===== src/rtl/approx_err_monitor.sv =====
// Error-metric monitor for a registered 16-bit approximate adder.
// Compares the adder SUM against an exact reference over a window of WIN samples.
module approx_err_monitor #(
    parameter int WIN   = 1024,
    parameter int CNT_W = 11,
    parameter int SED_W = 28
) (
    input  logic             clk,
    input  logic             rst,
    input  logic             start_i,
    input  logic             in_valid_i,
    input  logic [15:0]      a_i,
    input  logic [15:0]      b_i,
    input  logic [16:0]      approx_sum_i,
    output logic             busy_o,
    output logic             done_o,
    output logic [CNT_W-1:0] err_cnt_o,
    output logic [SED_W-1:0] sed_o,
    output logic [16:0]      max_ed_o,
    output logic [CNT_W-1:0] sample_cnt_o
);

    typedef enum logic [1:0] {IDLE, RUN, DONE} state_t;

    localparam logic [CNT_W-1:0] WIN_C  = CNT_W'(WIN);
    localparam logic [CNT_W-1:0] LAST_C = CNT_W'(WIN - 1);

    state_t           state_q;
    logic [CNT_W-1:0] issued_q;
    logic             v1_q, v2_q, done_q;
    logic [16:0]      exact_q, ed_q, max_ed_q;
    logic [CNT_W-1:0] err_cnt_q, sample_cnt_q;
    logic [SED_W-1:0] sed_q;

    logic             accept;
    logic [16:0]      ed_d;
    logic [SED_W:0]   sedSum;
    logic [SED_W-1:0] sed_d;

    always_comb begin
        accept = in_valid_i && (state_q == RUN) && (issued_q < WIN_C);
        if (exact_q >= approx_sum_i) ed_d = exact_q - approx_sum_i;
        else                         ed_d = approx_sum_i - exact_q;
        // One extra carry bit detects overflow so SED clamps instead of wrapping.
        sedSum = {1'b0, sed_q} + {{(SED_W-16){1'b0}}, ed_q};
        sed_d  = sedSum[SED_W] ? '1 : sedSum[SED_W-1:0];
    end

    always_ff @(posedge clk or posedge rst) begin
        if (rst) begin
            state_q      <= IDLE;
            issued_q     <= '0;
            v1_q         <= 1'b0;
            v2_q         <= 1'b0;
            done_q       <= 1'b0;
            exact_q      <= '0;
            ed_q         <= '0;
            max_ed_q     <= '0;
            err_cnt_q    <= '0;
            sample_cnt_q <= '0;
            sed_q        <= '0;
        end else begin
            done_q <= 1'b0;

            v1_q <= accept;
            if (accept) begin
                exact_q  <= {1'b0, a_i} + {1'b0, b_i};
                issued_q <= issued_q + 1'b1;
            end

            v2_q <= v1_q;
            if (v1_q) ed_q <= ed_d;

            if (v2_q) begin
                sample_cnt_q <= sample_cnt_q + 1'b1;
                if (ed_q != 17'd0) err_cnt_q <= err_cnt_q + 1'b1;
                sed_q <= sed_d;
                if (ed_q > max_ed_q) max_ed_q <= ed_q;
            end

            // Completion waits for the last in-flight sample to reach the accumulator.
            case (state_q)
                IDLE, DONE: begin
                    if (start_i) begin
                        state_q      <= RUN;
                        issued_q     <= '0;
                        v1_q         <= 1'b0;
                        v2_q         <= 1'b0;
                        max_ed_q     <= '0;
                        err_cnt_q    <= '0;
                        sample_cnt_q <= '0;
                        sed_q        <= '0;
                    end
                end
                RUN: begin
                    if (v2_q && (sample_cnt_q == LAST_C)) begin
                        state_q <= DONE;
                        done_q  <= 1'b1;
                    end
                end
                default: state_q <= IDLE;
            endcase
        end
    end

    assign busy_o       = (state_q == RUN);
    assign done_o       = done_q;
    assign err_cnt_o    = err_cnt_q;
    assign sed_o        = sed_q;
    assign max_ed_o     = max_ed_q;
    assign sample_cnt_o = sample_cnt_q;

endmodule


===== config.mk =====
export PLATFORM = asap7
export DESIGN_NAME = approx_err_monitor
export DESIGN_NICKNAME = d
export VERILOG_FILES = /design/src/rtl/approx_err_monitor.sv
export SDC_FILE = /design/constraint.sdc
export NUM_CORES = 1
export LEC_CHECK = 0
export BUFFER_PORTS_ARGS = -buffer_cell BUFx4_ASAP7_75t_R
export CAP_MARGIN = 20
export CORE_MARGIN = 1
export CORE_UTILIZATION = 65
export CORNER = TC
export DETAILED_ROUTE_END_ITERATION = 10
export HOLD_SLACK_MARGIN = 15.0
export PLACE_DENSITY = 0.92
export SYNTH_ARGS = -nofsm -noshare
export SYNTH_HDL_FRONTEND = slang
export SYNTH_SLANG_ARGS = --single-unit

===== constraint.sdc =====
# times in ps, capacitances in fF
create_clock -name clk -period 1000 [get_ports clk]
set_input_delay 200 -clock clk [delete_from_list [all_inputs] [get_ports clk]]
set_output_delay 200 -clock clk [all_outputs]
set_load 2 [all_outputs]

==> results of run 1 <==
state kept, by name, indices dropped and copies added, names as in the netlist, 2 cells and up:
register / flops
sed_o: 28
ed_q: 17
exact_q: 17
max_ed_o: 17
err_cnt_o: 11
issued_q: 11
sample_cnt_o: 11
state_q: 2
per-stage QoR:
stage | hold WS [ps] | total power [mW] | util [%] | instance area (µm²)
final | 66.9 | 1.06 | 77.2 | 161
after global routing | 69.6 | 1.10 | 77.2 | 161
after CTS | 67.7 | 1.06 | 77.2 | 161
after detailed placement | 68.5 | 0.903 | 74.4 | 155
after global placement | 67.5 | 0.893 | 74.4 | 155
after floorplan | 65.8 | 0.817 | - | 144
layout make-up:
type | count | area (µm²) | share of cell area [%]
tie | 117 | 5.12 | 3.18
sequential | 117 | 44.4 | 27.6
clock buffer | 18 | 3.57 | 2.22
inverter | 119 | 5.23 | 3.25
timing repair buffer | 125 | 12.7 | 7.89
multi-input combinational | 749 | 84.8 | 52.7
clock inverter | 14 | 2.08 | 1.30
tap | 106 | 3.09 | 1.92
worst max-delay path: stages, from the launching register on:
cell         delay, ps
DFFASRHQNx1         94
OR2x2               39
FAx1                29
INVx1               19
MAJx2               31
MAJx2               31
OA21x2              29
OA21x2              33
OR3x1               39
AOI211x1            66
OR5x1               47
OA211x2             27
cell usage in the layout, fill, tap and decap left out, types with 3 or more instances in the layout:
cell type,instances
BUFx4,122
INVx1,118
DFFASRHQNx1,117
TIEHIx1,117
NAND2x1,81
AND2x2,68
AO21x1,62
XOR2x2,56
XNOR2x2,49
MAJx2,47
OA211x2,46
OR2x2,46
OA21x2,45
OR3x1,40
AND3x1,35
AOI21x1,25
NOR2x1,22
OAI21x1,20
BUFx10,17
OR4x1,15
AND4x1,14
XOR2x1,8
OA31x2,6
AO31x2,6
AO221x1,6
OR5x1,6
XNOR2x1,5
AND5x1,5
AOI221x1,5
AO21x2,4
AO32x1,4
AO22x1,4
AOI211x1,4
INVx3,4
INVx5,4
BUFx3,4
INVx6,3
routing by layer:
metal	share of wire (%)	GRT usage (%)	up-vias	wire (µm)
M2	33	24.3	5384	843
M5	3.0	3.00	2	78
M6	0	0	2	0
M1	-	-	3798	-
M7	0.078	0.102	-	2
M3	53	24.8	712	1360
M4	11	3.18	103	290
path summary, 6_finish.rpt:
path	endpoint	cells past startpoint	startpoint
setup / recovery	sed_o[26]	11	ed_q[0]
hold / removal	done_o	1	sample_cnt_o[10]
setup reg to reg	sed_o[26]	11	ed_q[0]
hold reg to reg	done_o	1	sample_cnt_o[10]
max in group asynchronous	sed_o[5]	3	rst
min in group asynchronous	err_cnt_o[8]	2	rst
power by group through the flow:
stage / Clock (mW) / Sequential, mW / Combinational, mW
2_1_floorplan: 0 / 0.239 / 0.578
3_3_place_gp: 0 / 0.275 / 0.618
3_5_place_dp: 0 / 0.277 / 0.626
4_1_cts: 0.153 / 0.276 / 0.630
5_1_grt: 0.158 / 0.282 / 0.657
6_report: 0.153 / 0.277 / 0.632
kinds of logic after synthesis:
logic type,Yosys count
adder cells (fa/ha/maj),49
AO/OA/AOI/OAI,245
buffers and inverters,174
AND/OR/NAND/NOR,337
flip-flops,117
XOR/XNOR,118
other,1
==> flow_summary_export.csv, run 1 <==
group,metric,value,unit
run_status,status,"complete, no violations",
synthesis,synth_xor_xnor_area_share,13.8,%
timing,skew,5.73,ps
worst_setup_path,arrival,572,ps
power_and_ir_drop,pwr-share-seq,26.1,%
die,die_x,16.6,µm
global_routing,grt_pass1_vias,9265,
global_routing,track_usage,11.4,%
route,wl_per_cell,1.88,µm
synthesis,ys_async_sr_fraction,100,%
synthesis,synthFlopType,"DFFASRHQNx1",
synthesis,ys_warn_count,1,
synthesis,postSynthAreaPerCell,0.133,µm²
global_routing,grt_max_degree,65,
global_routing,grt_pass1_wl,4260,µm
placement,gp_congestion,0.629,
die,core_area,209,µm²
synthesis,synth-seq-cells,117,
clocking,cts_buffers,17,
clocking,cts_tree,"built",
worst_setup_path,start_kind,"register",
synthesis,synthAdderAreaFrac,4.73,%
clocking,insertion_delay,85,ps
clocking,cts_resized,0,
power_and_ir_drop,pwr-share-comb,59.5,%
synthesis,synthTopCellsByArea,"DFFASRHQNx1 (32%), XOR2x2 (6.5%), XNOR2x2 (5.7%)",
clocking,cts-root-buf,"BUFx4",
worst_setup_path,endpoint_kind,"register",
timing,tightest_slew,206,ps
synthesis,synth_comb_area_leader,"simple AND/OR/NAND/NOR gates",
timing,setup_viol,0,
timing,rsz0062_at_grt,"no",
finish,antenna_cells,0,
die,start_util,66.6,%
clocking,cts_buffer_depth,2,
flow_run,maxCapViolCount,0,
finish,layout-drive-gt1-share,42.7,%
worst_setup_path,rrSetupSlack,492,ps
power_and_ir_drop,pwr-share-clk,14.4,%
clocking,hold_buffers,0,
route,drc,0,
power_and_ir_drop,net-switching-power,0.429,mW
power_and_ir_drop,p_sw_share,40.4,%
die,io_pins,122,
global_routing,overflow,0,
die,rows,53,
timing,clock.fmax,1970,MHz
placement,dp.cells,1333,
synthesis,synth_seq_area_share,31.9,%
synthesis,synth_top_area_cell,"DFFASRHQNx1",
timing,finalCriticalPeriod,508,ps
synthesis,synth_cell_type_count,46,
synthesis,syn_inst,1041,
placement,io_buffers,121,
route,final_antenna_net_count,0,
timing,fin_tns_setup,0,ps
min_path,min_path_type,"reg2reg",
die,fp.dieH,16.6,µm
timing,final_hold_viol_count,0,
synthesis,synth-simple-area-share,22.0,%
synthesis,synth_common_cells,"INVx1 (119), DFFASRHQNx1 (117), NAND2x1 (81), AND2x2 (68), AO21x1 (62)",
placement,dp_hpwl,1980,µm
power_and_ir_drop,leakage,118,nW
finish,areaGrowthSynthToFinish,15.9,%
finish,fin_nets,1301,
power_and_ir_drop,internal-power,0.632,mW
finish,final_cells,1365,
worst_setup_path,setup.worst_path.class,"reg2reg",
power_and_ir_drop,powerDensity,6590,nW/µm²
clocking,cts_setup_buffers,0,
timing,period_share,50.8,%
synthesis,syn_area,139,µm²
route,viasPerCell,7.33,
clocking,clk_pin_slew,17,ps
route,drtIter0Drc,209,
route,first_pass_iters,6,
worst_setup_path,worstPathRequired,1064,ps
clocking,htree_levels,4,
route,routed_wl,2570,µm
synthesis,synth.top_cell.area_share,31.9,%
route,vias,10000,
timing,slew_viol_final,0,
clocking,clkSinkCount,117,
finish,fill_cells,986,
synthesis,synth_most_common_cell,"INVx1",
timing,max-slew-margin-rel,35.6,%
synthesis,synth_compound_area_share,20.6,%
placement,place_ws,419,ps
worst_setup_path,worstPathMaxFanout,11,
timing,setup_ws,492,ps
die,die_area,276,µm²
power_and_ir_drop,vdd_ir_drop_max,2.83,mV
(Power assumes the default switching activity.)
==> run 2: changes to the inputs <==
--- a/config.mk
+++ b/config.mk
@@ -5,14 +5,15 @@
 export SDC_FILE = /design/constraint.sdc
 export NUM_CORES = 1
 export LEC_CHECK = 0
+export ABC_AREA = 1
 export BUFFER_PORTS_ARGS = -buffer_cell BUFx4_ASAP7_75t_R
 export CAP_MARGIN = 20
 export CORE_MARGIN = 1
-export CORE_UTILIZATION = 65
+export CORE_UTILIZATION = 61
 export CORNER = TC
 export DETAILED_ROUTE_END_ITERATION = 10
 export HOLD_SLACK_MARGIN = 15.0
-export PLACE_DENSITY = 0.92
+export PLACE_DENSITY = 0.87
 export SYNTH_ARGS = -nofsm -noshare
 export SYNTH_HDL_FRONTEND = slang
 export SYNTH_SLANG_ARGS = --single-unit
==> constraint.sdc (replaced) <==
# times in ps, capacitances in fF
create_clock -name clk -period 530 [get_ports clk]
set_input_delay 106 -clock clk [delete_from_list [all_inputs] [get_ports clk]]
set_output_delay 106 -clock clk [all_outputs]
set_load 2 [all_outputs]
==> run 2 against run 1 <==
Against the previous run:
- non-clock buffer count increased by 9
- setup slack got worse by 400 ps
- combinational power increased by 110%
- die area increased by 16%
- worst hold slack got worse by 0.63 ps
- via count increased by 11%
- synthesized cell count increased by 25%
- synthesized area increased by 12%
- cell count increased by 21%
- critical path type unchanged
- largest power group unchanged
==> flow_summary_export.csv, run 2 <==
group,metric,value,unit
synthesis,ys_async_sr_fraction,100,%
power_and_ir_drop,powerDensity,11900,nW/µm²
finish,final_common_cell,"INVx1",
synthesis,synth_common_cells,"INVx1 (219), NOR2x1 (136), AOI21x1 (134), NAND2x1 (124), DFFASRHQNx1 (117)",
finish,areaGrowthSynthToFinish,15.0,%
min_path,whs_endpoint,"exact_q[1]",
worst_setup_path,path_delay_family,"compound AO/OA/AOI/OAI gates",
worst_setup_path,reg2reg_depth,11,
timing,slew_viol_final,0,
synthesis,syn_inst,1303,
synthesis,postSynthAreaPerCell,0.119,µm²
die,die_x,17.9,µm
worst_setup_path,cp_slowest_cell,"DFFASRHQNx1",
synthesis,synth.top_cell.area_share,28.6,%
worst_setup_path,crit_top_cell,"AOI21x1",
timing,finalCriticalPeriod,436,ps
clocking,clkSinkCount,117,
timing,clock.fmax,2290,MHz
timing,period_share,82.3,%
synthesis,ys_warn_count,1,
global_routing,track_usage,11.1,%
worst_setup_path,worstPathRequired,587,ps
route,drc,0,
finish,final_cell_mix,"INVx1 (217), NOR2x1 (136), AOI21x1 (134)",
run_status,status,"complete, no violations",
worst_setup_path,endpoint_kind,"register",
finish,layout-drive-gt1-share,25.3,%
worst_setup_path,start_kind,"register",
finish,largest_reg_flops,28,
route,first_pass_iters,4,
die,die_area,322,µm²
synthesis,synth_top_area_cell,"DFFASRHQNx1",
clocking,cts_tree,"built",
clocking,insertion_delay,84,ps
timing,skew,5.63,ps
synthesis,syn_area,155,µm²
timing,setup_viol,0,
die,io_pins,122,
timing,rsz0062_at_grt,"no",
worst_setup_path,reg2reg_to,"sed_o[17]",
worst_setup_path,cp_cell_sequence,"NOR2x1, INVx1, FAx1, AND3x1, OA21x2, NAND2x1, AOI21x1, NAND3x1, AOI21x1, NOR2x1, AOI21x1",
worst_setup_path,worstPathMaxFanout,9,
clocking,htree_levels,4,
power_and_ir_drop,leakage,128,nW
clocking,cts-root-buf,"BUFx4",
finish,final_cells,1655,
worst_setup_path,path_buf_inv,1,
route,vias,11100,
clocking,cts_resized,0,
synthesis,synthTopCellsByArea,"DFFASRHQNx1 (29%), AOI21x1 (10%), NOR2x1 (7.7%)",
finish,antenna_cells,0,
placement,dp.cells,1624,
clocking,cts_setup_buffers,0,
finish,fill_cells,1270,
timing,tightest_slew,222,ps
timing,max-slew-margin-rel,30.7,%
synthesis,synthFlopType,"DFFASRHQNx1",
synthesis,synth-seq-cells,117,
route,wl_per_cell,1.73,µm
global_routing,grt_pass1_vias,10700,
die,fp.dieH,17.9,µm
worst_setup_path,arrival,493,ps
worst_setup_path,max_stage_delay,92,ps
route,routed_wl,2870,µm
route,viasPerCell,6.73,
clocking,clk_pin_slew,15,ps
global_routing,grt_max_degree,74,
timing,final_hold_viol_count,0,
synthesis,synth_most_common_cell,"INVx1",
global_routing,grt_pass1_wl,4800,µm
die,core_area,249,µm²
timing,fin_tns_setup,0,ps
route,final_antenna_net_count,0,
placement,gp_congestion,0.597,
die,start_util,62.3,%
clocking,cts_buffers,17,
min_path,whs_path_depth,3,
min_path,min_path_type,"in2reg",
flow_run,maxCapViolCount,0,
clocking,hold_buffers,0,
clocking,cts_buffer_depth,2,
finish,multi_input_area,96.8,µm²
placement,io_buffers,121,
power_and_ir_drop,vdd_ir_drop_max,7.14,mV
worst_setup_path,setup.worst_path.class,"reg2reg",
synthesis,synth_cell_type_count,38,
worst_setup_path,regToRegStartpoint,"ed_q[0]",
global_routing,overflow,0,
worst_setup_path,rrSetupSlack,94,ps
die,rows,58,
finish,register_area,44.4,µm²
route,drtIter0Drc,151,
synthesis,synth_seq_area_share,28.6,%
min_path,hp-start,"a_i[1]",
finish,fin_nets,1582,
placement,dp_hpwl,2360,µm
[run 2: cell types whose count changed in the layout (fill, tap and decap cells not counted), moves of 45 or more]
cell     before  now
OA211x2      46    1
INVx1       118  217
NOR2x1       22  136
AO21x1       62  114
OAI21x1      20  102
AOI21x1      25  134
[run 2: worst min-delay path: stages]
cell and delay [ps]:
BUFx4 24, FAx1 22, AOI21x1 12
[run 2: cells by family (layout without fill, tap and decap cells)]
kind of cell | count (synthesis) | count (layout) | share of synthesized area (%)
other | 1 | 117 | 0.0282
DFF | 117 | 117 | 28.6
buffers and inverters | 269 | 389 | 8.85
and+or+nand+nor | 429 | 429 | 25.3
AOI/OAI and AO/OA | 398 | 398 | 28.1
xor gates and xnor gates | 80 | 80 | 8.29
adders and majority gates | 9 | 9 | 0.857
[run 2: layout make-up]
| class | count | area share [%] |
|---|---|---|
| tap | 116 | 1.90 |
| timing repair buffer | 134 | 7.67 |
| tie | 117 | 2.87 |
| clock buffer | 21 | 2.24 |
| sequential | 117 | 24.9 |
| inverter | 224 | 5.57 |
| multi-input combinational | 916 | 54.3 |
| clock inverter | 10 | 0.499 |
[run 2: power by group]
part | internal (mW) | switching, mW
clock | 0.163 | 0.118
sequential | 0.359 | 0.128
combinational | 0.615 | 0.732
total | 1.14 | 0.978
[run 2: how the worst max path moves through the flow]
stage                          startpoint         to  depth (start not counted)  slack, ps
after floorplan                       rst     done_o                          1        111
after global placement    approx_sum_i[4]    ed_q[3]                         13         90
after detailed placement  approx_sum_i[4]    ed_q[3]                         13         82
after CTS                         ed_q[0]  sed_o[17]                         11         99
final                             ed_q[0]  sed_o[17]                         11         94
after global routing              ed_q[0]  sed_o[17]                         11         80
[run 2: layer usage]
layer	routed length [µm]	vias to the layer above	global-route usage, %
M7	0	-	0
M6	0	0	0
M5	63	0	2.04
M4	255	80	3.02
M3	1550	522	24.7
M2	1000	6052	24.0
M1	-	4482	-
[run 2: through the flow]
step | instance area, µm² | util, % | total power [mW] | setup slack, ps | hold WS, ps
2_1_floorplan | 160 | - | 1.64 | 111 | 64.6
3_3_place_gp | 173 | 69.7 | 1.81 | 90.2 | 66.8
3_5_place_dp | 173 | 69.7 | 1.83 | 81.9 | 67.4
4_1_cts | 178 | 71.6 | 2.12 | 98.6 | 64.6
5_1_grt | 178 | 71.6 | 2.20 | 80.0 | 64.7
6_report | 178 | 71.6 | 2.12 | 93.9 | 66.3
==> run 3: changes to the inputs <==
--- a/config.mk
+++ b/config.mk
@@ -5,15 +5,15 @@
 export SDC_FILE = /design/constraint.sdc
 export NUM_CORES = 1
 export LEC_CHECK = 0
-export ABC_AREA = 1
+export ABC_AREA = 0
 export BUFFER_PORTS_ARGS = -buffer_cell BUFx4_ASAP7_75t_R
 export CAP_MARGIN = 20
 export CORE_MARGIN = 1
-export CORE_UTILIZATION = 61
+export CORE_UTILIZATION = 60
 export CORNER = TC
 export DETAILED_ROUTE_END_ITERATION = 10
 export HOLD_SLACK_MARGIN = 15.0
-export PLACE_DENSITY = 0.87
+export PLACE_DENSITY = 0.86
 export SYNTH_ARGS = -nofsm -noshare
 export SYNTH_HDL_FRONTEND = slang
 export SYNTH_SLANG_ARGS = --single-unit
==> constraint.sdc (replaced) <==
# times in ps, capacitances in fF
create_clock -name clk -period 453 [get_ports clk]
set_input_delay 90.6 -clock clk [delete_from_list [all_inputs] [get_ports clk]]
set_output_delay 90.6 -clock clk [all_outputs]
set_load 2 [all_outputs]
==> run 3 against run 2 <==
Against the previous run:
- critical path depth stayed put
- largest power group unchanged
- sequential share of layout area up 2.3 points
- worst hold slack lost 35 ps
- first-iteration DRC count increased by 50%
- cell count shrank 15%
- via count down 10%
- global-route usage down 0.47 points
- clock power rose by 17%
- die area fell by 7.9%
==> flow_summary_export.csv, run 3 (synthesis results as in run 1) <==
group,metric,value,unit
die,fp.dieH,17.2,µm
placement,dp_hpwl,2010,µm
clocking,cts_buffer_depth,2,
global_routing,overflow,0,
clocking,insertion_delay,84,ps
timing,skew,5.78,ps
min_path,min_path_type,"in2async",
finish,areaGrowthSynthToFinish,17.6,%
route,drc,0,
worst_setup_path,endpoint_kind,"register",
timing,max-slew-margin-rel,52.4,%
finish,largest_reg_flops,28,
die,rows,56,
flow_run,maxCapViolCount,0,
finish,layout-drive-gt1-share,44.0,%
die,start_util,60.5,%
timing,tightest_slew,152,ps
die,die_area,296,µm²
global_routing,grt_pass1_vias,9385,
power_and_ir_drop,power,2.36,mW
route,m2_length,925,µm
timing,clock.fmax,2300,MHz
global_routing,track_usage,10.6,%
die,io_pins,122,
timing,final_hold_viol_count,0,
timing,slew_viol_final,0,
power_and_ir_drop,vdd_ir_drop_max,6.52,mV
timing,finalCriticalPeriod,434,ps
route,final_antenna_net_count,0,
timing,rsz0062_at_grt,"no",
clocking,clk_pin_slew,16,ps
timing,fin_tns_setup,0,ps
clocking,clkSinkCount,117,
clocking,cts_buffers,17,
worst_setup_path,rrSetupSlack,19,ps
clocking,cts_resized,0,
die,die_x,17.2,µm
route,vias,9993,
placement,gp_congestion,0.628,
power_and_ir_drop,powerDensity,14500,nW/µm²
timing,holdWs,31.3,ps
global_routing,grt_pass1_wl,4260,µm
finish,antenna_cells,0,
timing,setup_viol,0,
route,wl_per_cell,1.83,µm
route,routed_wl,2560,µm
global_routing,grt_max_degree,54,
clocking,cts-root-buf,"BUFx4",
route,drtIter0Drc,227,
worst_setup_path,start_kind,"register",
route,first_pass_iters,4,
power_and_ir_drop,leakage,122,nW
placement,io_buffers,121,
worst_setup_path,setup.worst_path.class,"reg2reg",
die,core_area,229,µm²
finish,final_cell_mix,"BUFx4 (122), INVx1 (118), DFFASRHQNx1 (117), TIEHIx1 (117), NAND2x1 (81)",
route,wl_m4,234,µm
worst_setup_path,worstPathMaxFanout,13,
finish,final_common_cell,"BUFx4",
worst_setup_path,arrival,497,ps
finish,fin_nets,1332,
route,wl_m3,1340,µm
route,viasPerCell,7.13,
run_status,status,"complete, no violations",
clocking,htree_levels,4,
clocking,cts_tree,"built",
worst_setup_path,worstPathRequired,516,ps
timing,period_share,95.8,%
route,top_layer,"M5",
-- run 3: changes by cell type in the layout (fill, tap and decap cells not counted), moves of 31 or more --
cell,before,now
NOR2x1,136,22
AOI21x1,134,25
INVx1,217,118
OAI21x1,102,20
AO21x1,114,62
OA211x2,1,46
NAND2x1,124,81
MAJx2,7,47
OR2x2,14,46
OR3x1,9,40
-- run 3: power breakdown --
part	leakage, nW	internal, mW	switching [mW]
combinational	95.8	0.820	0.635
sequential	19.5	0.422	0.157
clock	6.99	0.184	0.146
-- run 3: path summary, 6_finish.rpt --
check / start / endpoint / cells past startpoint
worst max-delay path: sed_o[0] / sed_o[7] / 11
worst min-delay path: rst / err_cnt_o[10] / 2
worst max register to register: sed_o[0] / sed_o[7] / 11
worst min register to register: state_q[1] / state_q[1] / 2
max in group asynchronous: rst / max_ed_o[2] / 3
min in group clk: start_i / state_q[1] / 3
-- run 3: routing by layer --
layer | vias up | GRT usage, %
M5 | 0 | 2.77
M3 | 539 | 22.5
M6 | 0 | 0
M4 | 80 | 2.76
M1 | 3861 | -
M2 | 5513 | 23.7
M7 | - | 0
-- run 3: timing repair --
item,CTS,global route
setup buffers,0,1
setup endpoints to repair,0,1
hold buffers,0,0
-- run 3: layout make-up --
class	count	area, µm²
tap	112	3.27
timing repair buffer	156	15.6
tie	117	5.12
clock inverter	13	1.22
sequential	117	44.4
multi-input combinational	749	84.8
inverter	119	5.23
fill	1106	66.1
clock buffer	19	3.72
-- run 3: worst max-delay path, stage by stage (launching register included) --
cell and delay, ps:
DFFASRHQNx1 63, OR2x2 31, FAx1 30, INVx1 17
MAJx2 31, MAJx2 30, OA21x2 29, OA21x2 33
OR4x1 41, NAND2x1 50, OR3x1 29, OA211x2 26
-- run 3: through the flow --
| stage | cells | instance area, µm² | worst slack, ps | util [%] |
|---|---|---|---|---|
| 5_1_grt | 1402 | 163 | 4.33 | 71.2 |
| 6_report | 1402 | 163 | 19.0 | 71.2 |
| 3_5_place_dp | 1369 | 158 | 4.46 | 69.0 |
| 4_1_cts | 1401 | 163 | 14.0 | 71.1 |
| 3_3_place_gp | 1369 | 158 | 10.0 | 69.0 |
| 2_1_floorplan | 1157 | 144 | 7.87 | - |
